===== config.mk =====
export PLATFORM = asap7
export DESIGN_NAME = pll_lock_sequencer
export DESIGN_NICKNAME = d
export VERILOG_FILES = /design/src/rtl/pll_lock_sequencer.sv
export SDC_FILE = /design/constraint.sdc
export NUM_CORES = 1
export LEC_CHECK = 0
export CORE_MARGIN = 1
export CORE_UTILIZATION = 30
export CORNER = TC
export CTS_CLUSTER_SIZE = 8
export DETAILED_ROUTE_END_ITERATION = 12
export DONT_BUFFER_PORTS = 1
export GPL_TIMING_DRIVEN = 0
export HOLD_SLACK_MARGIN = 12.0
export SETUP_SLACK_MARGIN = 40.0
export SLEW_MARGIN = 10
export SYNTH_ARGS = -nofsm -noshare
export SYNTH_HDL_FRONTEND = slang
export SYNTH_SLANG_ARGS = --single-unit

===== constraint.sdc =====
# times in ps, capacitances in fF
create_clock -name clk -period 350 [get_ports clk]
set_input_delay 0 -clock clk [delete_from_list [all_inputs] [get_ports clk]]
set_output_delay 0 -clock clk [all_outputs]
set_load 5 [all_outputs]

===== src/rtl/pll_lock_sequencer.sv =====
// pll_lock_sequencer: PLL reset/lock sequencer producing pll_rst, sys_rst_n and ready
module pll_lock_sequencer #(
    parameter int SYNC_STAGES    = 2,
    parameter int PLLRST_CYCLES  = 8,
    parameter int TIMEOUT_CYCLES = 65536,
    parameter int STABLE_CYCLES  = 1024,
    parameter int HOLD_CYCLES    = 16
) (
    input  logic       clk,
    input  logic       rstn,
    input  logic       locked_async,
    input  logic       clr_cnt,
    output logic       pll_rst,
    output logic       sys_rst_n,
    output logic       ready,
    output logic [7:0] relock_cnt
);
    localparam int M1   = PLLRST_CYCLES > TIMEOUT_CYCLES ? PLLRST_CYCLES : TIMEOUT_CYCLES;
    localparam int M2   = STABLE_CYCLES > HOLD_CYCLES ? STABLE_CYCLES : HOLD_CYCLES;
    localparam int MAXP = M1 > M2 ? M1 : M2;
    localparam int CW   = MAXP > 1 ? $clog2(MAXP) : 1;
    localparam logic [CW-1:0] P_LAST = CW'(PLLRST_CYCLES - 1);
    localparam logic [CW-1:0] T_LAST = CW'(TIMEOUT_CYCLES - 1);
    localparam logic [CW-1:0] S_LAST = CW'(STABLE_CYCLES - 1);
    localparam logic [CW-1:0] H_LAST = CW'(HOLD_CYCLES - 1);

    typedef enum logic [2:0] {PLLRST, WAIT_LOCK, STABLE, HOLD, RUN} state_t;

    state_t                 state, nxt;
    logic [CW-1:0]          cnt, cnt_nxt;
    logic [SYNC_STAGES-1:0] sync;
    logic                   lk;
    logic                   inc;

    assign lk  = sync[SYNC_STAGES-1];
    assign inc = (state == RUN) && !lk;

    // bring the PLL lock indicator into the clk domain
    always_ff @(posedge clk or negedge rstn) begin
        if (!rstn) sync <= '0;
        else       sync <= {sync[SYNC_STAGES-2:0], locked_async};
    end

    // next state; the shared counter restarts on every state change and idles in RUN
    always_comb begin
        nxt = state;
        case (state)
            PLLRST:    nxt = cnt == P_LAST ? WAIT_LOCK : PLLRST;
            WAIT_LOCK: nxt = lk ? STABLE : (cnt == T_LAST ? PLLRST : WAIT_LOCK);
            STABLE:    nxt = !lk ? WAIT_LOCK : (cnt == S_LAST ? HOLD : STABLE);
            HOLD:      nxt = !lk ? WAIT_LOCK : (cnt == H_LAST ? RUN : HOLD);
            RUN:       nxt = lk ? RUN : WAIT_LOCK;
            default:   nxt = PLLRST;
        endcase
        cnt_nxt = (nxt != state || state == RUN) ? '0 : cnt + 1'b1;
    end

    // state, counter and registered outputs derived from the next state
    always_ff @(posedge clk or negedge rstn) begin
        if (!rstn) begin
            state      <= PLLRST;
            cnt        <= '0;
            pll_rst    <= 1'b1;
            sys_rst_n  <= 1'b0;
            ready      <= 1'b0;
            relock_cnt <= '0;
        end else begin
            state      <= nxt;
            cnt        <= cnt_nxt;
            pll_rst    <= nxt == PLLRST;
            sys_rst_n  <= nxt == RUN;
            ready      <= nxt == RUN;
            relock_cnt <= clr_cnt ? 8'd0 : (inc && relock_cnt != 8'hff ? relock_cnt + 8'd1 : relock_cnt);
        end
    end
endmodule


==> results.cfg, run 1 <==
[run_status]
status = complete, no violations

[critical_path]
worst_setup_path_end_kind = register
crit_chain = OR5x1 > OR3x2 > OR5x1 > AND3x1 > OA211x2 > OA211x2
worstRegToRegCells = 6
worstPathRequired_ps = 395
critPathMaxFanout = 4
critPathLaunch = cnt[2]
critPathLaunchType = register
path_class = reg2reg
critPathMaxStageDelay_ps = 67
rr_startpoint = cnt[2]
crit_slowest_cell = DFFASRHQNx1
cp.arrival_ps = 356

[grt]
grt_start_max_net_pins = 31
grt_pass1_vias = 1485
gr-total-overflow = 0
grt.total_usage_pct = 4.66
grt_first_pass_wirelength_um = 673

[timing]
setup_viol = 0
maxSlewHeadroom_pct = 58.9
min_period_ps = 312
worst_slew_pin_slew_ps = 131
period_share_pct = 89.0
rsz0062_at_grt = yes
fin_skew_ps = 4.59
finalWorstSetupSlack_ps = 38.4
maxSlewViolCount = 0
fmax_ghz = 3.21
fin_setup_tns_ps = 0
hold_violations = 0

[route]
ant_nets = 0
routedWlPerCell_um = 1.42
via_per_inst = 5.69
drt_pass1_iterations = 4
vias = 1616
remaining_drc_errors = 0
drt_iter0_drc = 42
drt-total-wl_um = 404

[yosys]
yosys_warnings = 1
synthCells = 151
synth_cell_types = 26
synth.cell_area_um2 = 22.4
avgSynthCellArea_um2 = 0.148
synth-seq-cells = 30
ys_seq_area_share_pct = 50.8

[power_and_ir_drop]
peakVddDrop_uv = 1800
power_density_nw_per_um2 = 8410
power_leakage_nw = 22.0

[final_layout]
nFillCells = 357
nNetsFinal = 225
multi_input_area_um2 = 9.81
syn2layout_area_growth_pct = 29.8
final_layout_size_suffix_gt1_share_pct = 33.8
diodes = 0
final-seq-area_um2 = 11.4

[place]
dpl.hpwl_um = 267
pre_cts_slack_ps = 1.81
place_congestion = 0.520
portBuffers = 0

[clock_network]
cts_sinks = 30
htree_levels = 2
clk_pin_slew_worst_paths_ps = 29
clockBufferDepth = 2
numCtsBuffers = 5
cts_root_buffer = BUFx2
cts_tree = built
clk_latency_ps = 50

[floorplan]
die_area_um2 = 113
start_util_pct = 31.2
io_pins = 15
core_area_um2 = 71.9
num_rows = 31
die_h_um = 10.6
die_w_um = 10.6

[worst_hold_path]
min_path_type = in2async

[run]
maxCapViolations = 0
## through the flow
| step | instances | instance area, µm² | hold slack [ps] | utilization (%) | power [mW] |
|---|---|---|---|---|---|
| 2_1_floorplan | 180 | 23.7 | -26.7 | - | 0.146 |
| 3_3_place_gp | 242 | 25.5 | -24.7 | 35.4 | 0.153 |
| 3_5_place_dp | 242 | 25.5 | -24.2 | 35.4 | 0.153 |
| 4_1_cts | 274 | 28.2 | 12.5 | 39.2 | 0.238 |
| 5_1_grt | 284 | 29.1 | 18.3 | 40.4 | 0.254 |
| 6_report | 284 | 29.1 | 16.9 | 40.4 | 0.244 |
## Yosys cell counts, drive strengths merged
cell       number  area share (%)
DFFASRHQN      30              51
INV            22             4.3
AND3           16             6.3
OR3            14             5.5
NAND2           9             3.5
AND2            8             3.1
OAI21           7             3.6
OR2             6             2.3
AND4            5             2.3
AO21            4             1.6
XNOR2           4             2.9
XOR2            4             2.9
BUF             3            0.98
OA211           3             1.6
OR5             3             1.6
AND5            2             1.0
OA21            2            0.91
OR4             2            0.91
AOI211          1            0.78
AOI21           1            0.52
NAND3           1            0.72
NOR2            1            0.39
NOR3            1            0.72
OAI22           1            0.65
TIEHI           1            0.20
## cells in the final DEF, fill, tap and decap left out
master       count
OR5x1            3
TIEHIx1         30
OR3x1           12
NOR2x1           1
INVx1           21
DFFASRHQNx1     30
BUFx8            1
BUFx3           18
OR3x2            2
OA211x2          3
OR4x1            2
OA21x2           2
NAND2x1          9
INVx2            1
AND4x1           5
BUFx10           1
AOI211x1         1
NOR3x1           1
AND3x1          16
AO21x1           4
BUFx2           25
AND2x2           8
XNOR2x2          4
OR2x2            6
NAND3x1          1
OAI21x1          7
AOI21x1          1
AND5x1           2
OAI22x1          1
XOR2x2           4
## registers in the layout, summed over array words and instances (netlist names)
signal / flops
cnt: 16
pll_rst: 1
ready: 1
relock_cnt: 8
state: 2
sync: 2
## logic make-up (layout without fill, tap and decap cells)
kind of cell / count (synthesis) / count (layout) / synth area share, %
other cells: 1 / 30 / 0.195
flops: 30 / 30 / 50.8
xor+xnor: 8 / 8 / 5.73
buf+inv: 25 / 67 / 5.27
simple gates: 68 / 68 / 28.4
compound gates: 19 / 19 / 9.64
## where the power goes
part / total [mW] / leakage (nW) / internal (mW) / switching, mW
Combinational: 0.0870 / 16.6 / 0.0424 / 0.0446
Clock: 0.0721 / 0.955 / 0.0387 / 0.0335
Sequential: 0.0852 / 4.44 / 0.0781 / 0.00716
## path summary, 6_finish.rpt
check,to,slack (ps)
worst max-delay path,cnt[3],38
worst min-delay path,relock_cnt[3],17
worst max register to register,cnt[3],38
worst min register to register,sync[1],46
max in group asynchronous,pll_rst,271
min in group clk,relock_cnt[7],21
## cell type report
type	count	area share, %
inverters	22	3.36
tie cells	30	4.52
plain buffers	3	0.753
clock buffers	8	2.81
repair buffers	34	9.43
multi-input cells	95	33.8
flip-flops and latches	30	39.1
well taps	62	6.22
## critical path, delay by kind of cell (launching register included)
kind,cells,cell delay (ps)
AND/OR/NAND/NOR,4,165
flip-flops,1,67
AO/OA/AOI/OAI,2,74
## layer usage
layer / wire length [µm] / global-route usage (%) / vias up
M1: - / - / 621
M2: 157 / 10.3 / 915
M3: 200 / 9.00 / 70
M4: 37 / 1.91 / 10
M5: 9 / 1.61 / 0
M6: 0 / 0 / 0
M7: 0 / 0 / -
## what timing repair did
action,in CTS,in global routing
hold endpoints to repair,39,1
endpoints found under the setup margin,14,11
hold buffers,15,1
gates resized for setup,1,1
pin swaps,2,3
setup buffers,9,9
(Power assumes the default switching activity.)
==> run 2: changes to the inputs <==
--- a/config.mk
+++ b/config.mk
@@ -13,6 +13,7 @@
 export DONT_BUFFER_PORTS = 1
 export GPL_TIMING_DRIVEN = 0
 export HOLD_SLACK_MARGIN = 12.0
+export PLACE_DENSITY_LB_ADDON = 0.08
 export SETUP_SLACK_MARGIN = 40.0
 export SLEW_MARGIN = 10
 export SYNTH_ARGS = -nofsm -noshare
==> results.cfg, run 2 (synthesis results as in run 1) <==
[critical_path]
critPathLaunchType = register
rr_startpoint = cnt[2]
crit_chain = OR5x1 > OR3x2 > OR5x1 > AND3x1 > OA211x2 > OA211x2
worst_setup_path_end_kind = register
critPathMaxFanout = 6
path_buf_inv = 0
path_class = reg2reg
crit_slowest_cell = DFFASRHQNx1
worstRegToRegCells = 6
cp.arrival_ps = 368
worstPathRequired_ps = 394
critical-path-top-delay-family = simple AND/OR/NAND/NOR gates
r2r_end = cnt[3]
rrSetupSlack_ps = 26
critPathMaxStageDelay_ps = 68

[clock_network]
clk_pin_slew_worst_paths_ps = 29
htree_levels = 2
clk_latency_ps = 50
clockBufferDepth = 2
cts_sinks = 30
numCtsBuffers = 5
cts_tree = built
cts_root_buffer = BUFx2

[grt]
grt_start_max_net_pins = 31
gr-total-overflow = 0
grt_pass1_vias = 1524
grt_first_pass_wirelength_um = 697
grt.total_usage_pct = 4.91

[timing]
maxSlewHeadroom_pct = 58.1
fin_setup_tns_ps = 0
worst_slew_pin_slew_ps = 134
fmax_ghz = 3.09
period_share_pct = 92.6
min_period_ps = 324
rsz0062_at_grt = yes
maxSlewViolCount = 0
hold_violations = 0
setup_viol = 0
fin_skew_ps = 4.89
finalWorstSetupSlack_ps = 25.9

[route]
via_per_inst = 5.61
remaining_drc_errors = 0
drt_iter0_drc = 11
vias = 1572
ant_nets = 0
drt-total-wl_um = 426
drt_pass1_iterations = 3
routedWlPerCell_um = 1.52

[floorplan]
core_area_um2 = 71.9
die_area_um2 = 113
die_h_um = 10.6
start_util_pct = 31.2
die_w_um = 10.6
num_rows = 31
io_pins = 15

[final_layout]
nNetsFinal = 221
diodes = 0
top_regs = cnt (16), relock_cnt (8)
syn2layout_area_growth_pct = 28.2
nFillCells = 365
largest_reg_flops = 16
layout_common_cells = DFFASRHQNx1 (30), TIEHIx1 (30), BUFx2 (25)
final_layout_size_suffix_gt1_share_pct = 32.6
top_register = cnt

[place]
dpl.hpwl_um = 288
pre_cts_slack_ps = -1.54
portBuffers = 0
place_congestion = 0.520

[worst_hold_path]
min_path_type = in2async

[power_and_ir_drop]
peakVddDrop_uv = 1830
power_density_nw_per_um2 = 8410
p_total_mw = 0.242
power_leakage_nw = 21.3

[run]
maxCapViolations = 0

[run_status]
status = complete, no violations
run 2: cell count changes in the layout (fill, tap and decap cells not counted):
cell / delta
BUFx3: -4
run 2: layout make-up:
type,count,area [µm²],area share (%)
repair buffers,30,2.39,8.33
clock buffers,8,0.816,2.84
well taps,62,1.81,6.30
plain buffers,3,0.219,0.762
tie cells,30,1.31,4.57
flip-flops and latches,30,11.4,39.6
multi-input cells,95,9.81,34.2
inverters,22,0.977,3.40
run 2: per-stage QoR:
step | instance area (µm²) | hold slack (ps) | cells | utilization (%)
floorplan | 23.7 | -26.7 | 180 | -
global placement | 25.5 | -24.2 | 242 | 35.4
detailed placement | 25.5 | -24.0 | 242 | 35.4
CTS | 28.3 | 17.2 | 276 | 39.4
global route | 28.7 | 16.4 | 280 | 39.9
finish | 28.7 | 16.4 | 280 | 39.9
run 2: layer usage:
metal / routed length [µm] / share of wire [%] / up-vias / track usage [%]
M5: 11 / 2.6 / 0 / 1.76
M4: 25 / 5.9 / 13 / 1.84
M6: 0 / 0 / 0 / 0
M7: 0 / 0 / - / 0
M3: 217 / 51 / 48 / 10.4
M2: 171 / 40 / 898 / 9.85
M1: - / - / 613 / -
run 2: tightest hold or removal path: stages:
cell and delay [ps]:
BUFx2 13, BUFx2 15, BUFx2 16, BUFx2 63
run 2: report_power, final:
| group | switching, mW | total (mW) | leakage [nW] | internal [mW] |
|---|---|---|---|---|
| registers | 0.00782 | 0.0859 | 4.44 | 0.0781 |
| clock network | 0.0334 | 0.0721 | 0.955 | 0.0386 |
| logic | 0.0439 | 0.0836 | 15.9 | 0.0397 |
run 2: worst max-delay path by stage:
stage | start | endpoint | slack [ps] | cells after the start
2_1_floorplan | cnt[1] | cnt[3] | 21 | 6
3_3_place_gp | cnt[1] | cnt[3] | 0.1 | 6
3_5_place_dp | cnt[1] | cnt[3] | -2 | 6
4_1_cts | cnt[0] | cnt[3] | 25 | 6
5_1_grt | cnt[2] | cnt[3] | 21 | 6
6_report | cnt[2] | cnt[3] | 26 | 6
run 2: repair_timing:
action                     CTS  global route
setup buffers               10             4
hold buffers                16             0
pin swaps                    5             3
setup endpoints to repair   14            14
gates resized for setup      1             1
cloned                       0             0
hold endpoints to repair    39             0
==> run 3: changes to the inputs <==
--- a/config.mk
+++ b/config.mk
@@ -5,12 +5,15 @@
 export SDC_FILE = /design/constraint.sdc
 export NUM_CORES = 1
 export LEC_CHECK = 0
+export ABC_AREA = 1
+export ABC_CLOCK_PERIOD_IN_PS = 350
 export CORE_MARGIN = 1
 export CORE_UTILIZATION = 30
 export CORNER = TC
 export CTS_CLUSTER_SIZE = 8
 export DETAILED_ROUTE_END_ITERATION = 12
 export DONT_BUFFER_PORTS = 1
+export GPL_ROUTABILITY_DRIVEN = 0
 export GPL_TIMING_DRIVEN = 0
 export HOLD_SLACK_MARGIN = 12.0
 export PLACE_DENSITY_LB_ADDON = 0.08
==> results.cfg, run 3 <==
[timing]
maxSlewViolCount = 0
setup_viol = 0
period_share_pct = 88.9
whs_ps = 15.6
worst_slew_pin_slew_ps = 139
fin_skew_ps = 5.05
hold_violations = 0
rsz0062_at_grt = yes
maxSlewHeadroom_pct = 56.7
min_period_ps = 311
fmax_ghz = 3.21

[yosys]
synthCells = 215
synth.cell_area_um2 = 29.4
ys.flop_type = DFFASRHQNx1
synth_cell_types = 24
ys_seq_area_share_pct = 38.7
synth-seq-cells = 30
synth_commonest_cells = INVx1 (32), NOR2x1 (31), DFFASRHQNx1 (30)
async_flop_share_pct = 100
synth.most_common_cell = INVx1
synth_area_leaders = DFFASRHQNx1 (39%), NOR2x1 (9.2%), NAND2x1 (8.0%)
synth_top_cell_by_area = DFFASRHQNx1
netlist.area_leader.share_pct = 38.7
yosys_warnings = 1
avgSynthCellArea_um2 = 0.137

[critical_path]
worstPathRequired_ps = 385
worstRegToRegCells = 10
crit_chain = NAND2x1 > NOR2x1 > NAND2x2 > NOR2x1 > AOI21x1 > NOR2x1 > AOI21x1 > OAI21x1 > BUFx12 > NOR2x2
path_depth = 10
critPathMaxFanout = 5
critical-path-top-delay-family = simple AND/OR/NAND/NOR gates
critPathMostFrequentCell = NOR2x1
critPathMaxStageDelay_ps = 83
cp.arrival_ps = 346
worst_setup_path_end_kind = register
path_buf_inv = 1
path_class = reg2reg
critPathLaunchType = register
crit_slowest_cell = DFFASRHQNx1

[power_and_ir_drop]
power_leakage_nw = 30.2
clock_power_share_pct = 17.5
p_seq_share_pct = 24.3
sw_frac_of_total_pct = 46.2
peakVddDrop_uv = 2990
power_density_nw_per_um2 = 9760
p_switching_mw = 0.169
internal_power_mw = 0.197
comb_power_share_pct = 58.2

[floorplan]
core_area_um2 = 95.5
io_pins = 15
die_area_um2 = 141
die_h_um = 11.9
num_rows = 36
start_util_pct = 30.7
die_w_um = 11.9

[worst_hold_path]
min_path_type = in2async

[run]
maxCapViolations = 0

[grt]
grt_pass1_vias = 1853
grt.total_usage_pct = 4.76
gr-total-overflow = 0
grt_first_pass_wirelength_um = 847
grt_start_max_net_pins = 31

[final_layout]
finish.utilization_pct = 39.3
nFillCells = 523
final_layout_size_suffix_gt1_share_pct = 36.2
top_regs = cnt (16), relock_cnt (8)
nNetsFinal = 296
diodes = 0
layout_common_cells = INVx1 (30), DFFASRHQNx1 (30), TIEHIx1 (30)
top_register = cnt
stdcell_area_um2 = 37.5
syn2layout_area_growth_pct = 27.9
largest_reg_flops = 16

[route]
via_per_inst = 5.14
drt_pass1_iterations = 3
drt_iter0_drc = 30
ant_nets = 0
vias = 1876
routedWlPerCell_um = 1.35
drt-total-wl_um = 493
remaining_drc_errors = 0

[clock_network]
numCtsBuffers = 5
htree_levels = 2
cts_root_buffer = BUFx2
cts_tree = built
cts_sinks = 30
clk_latency_ps = 52
clockBufferDepth = 2
clk_pin_slew_worst_paths_ps = 33

[run_status]
status = complete, no violations

[place]
post_dp_cell_area_um2 = 32.7
portBuffers = 0
dpl.hpwl_um = 353
==> run 3: cell count changes in the layout (fill, tap and decap cells not counted), moves of 9 or more <==
| cell | delta |
|---|---|
| BUFx3 | +10 |
| AND3x1 | -14 |
| AOI21x1 | +13 |
| NOR2x2 | +19 |
| INVx1 | +9 |
| NOR2x1 | +25 |
| NAND2x1 | +15 |
==> run 3: worst paths after layout <==
check	end	startpoint	slack (ps)
max	cnt[11]	cnt[5]	39
max in group asynchronous	pll_rst	rstn	271
min reg2reg	sync[1]	sync[0]	45
min	sync[0]	rstn	16
max reg2reg	cnt[11]	cnt[5]	39
min in group clk	relock_cnt[2]	clr_cnt	23
==> run 3: per-layer routing <==
metal | vias to the layer above | track usage, % | wire length [µm]
M1 | 782 | - | -
M2 | 1039 | 11.4 | 221
M3 | 38 | 9.18 | 234
M4 | 17 | 1.53 | 21
M5 | 0 | 1.26 | 15
M6 | 0 | 0 | 0
M7 | - | 0 | 0
==> run 3: worst register-to-register path, stage by stage (launching register included) <==
cell,delay (ps)
DFFASRHQNx1,83
NAND2x1,23
NOR2x1,24
NAND2x2,22
NOR2x1,18
AOI21x1,16
NOR2x1,19
AOI21x1,17
OAI21x1,23
BUFx12,39
NOR2x2,12
==> run 3: cells by family (layout without fill, tap and decap cells) <==
kind of cell	Yosys count	in the layout	share of synthesized area, %
simple gates	100	100	34.5
compound gates	35	35	13.1
buf+inv	36	85	6.41
other cells	1	30	0.149
flops	30	30	38.7
xor+xnor	13	13	7.10
==> run 3: repair_timing <==
action	4_1_cts	5_1_grt
setup buffers	15	9
hold endpoints to repair	39	0
hold buffers	15	0
pin swaps	2	15
cloned	1	1
endpoints found under the setup margin	23	23
resized for setup	6	14
==> run 3: stage by stage <==
step                cells  total power [mW]  setup WS (ps)  setup TNS [ps]
floorplan             244             0.235           37.2               0
global placement      316             0.249          -3.62           -18.8
detailed placement    316             0.249         -0.118          -0.118
CTS                   355             0.347           36.2               0
global route          365             0.383           28.4               0
finish                365             0.366           38.8               0
==> run 3: cell type report <==
cell class              instances  area [µm²]  share of cell area (%)
clock inverters                 2       0.146                   0.388
inverters                      33        1.50                    4.00
tie cells                      30        1.31                    3.50
well taps                      72        2.10                    5.59
plain buffers                   3       0.452                    1.20
repair buffers                 41        3.48                    9.28
flip-flops and latches         30        11.4                    30.3
clock buffers                   6       0.539                    1.44
multi-input cells             148        16.6                    44.3
==> run 3: power groups by stage <==
stage | sequential, mW | combinational (mW) | clock, mW
finish | 0.0890 | 0.213 | 0.0641
detailed placement | 0.0956 | 0.154 | 0
floorplan | 0.0937 | 0.141 | 0
CTS | 0.0891 | 0.190 | 0.0671
global route | 0.0899 | 0.224 | 0.0700
global placement | 0.0958 | 0.153 | 0
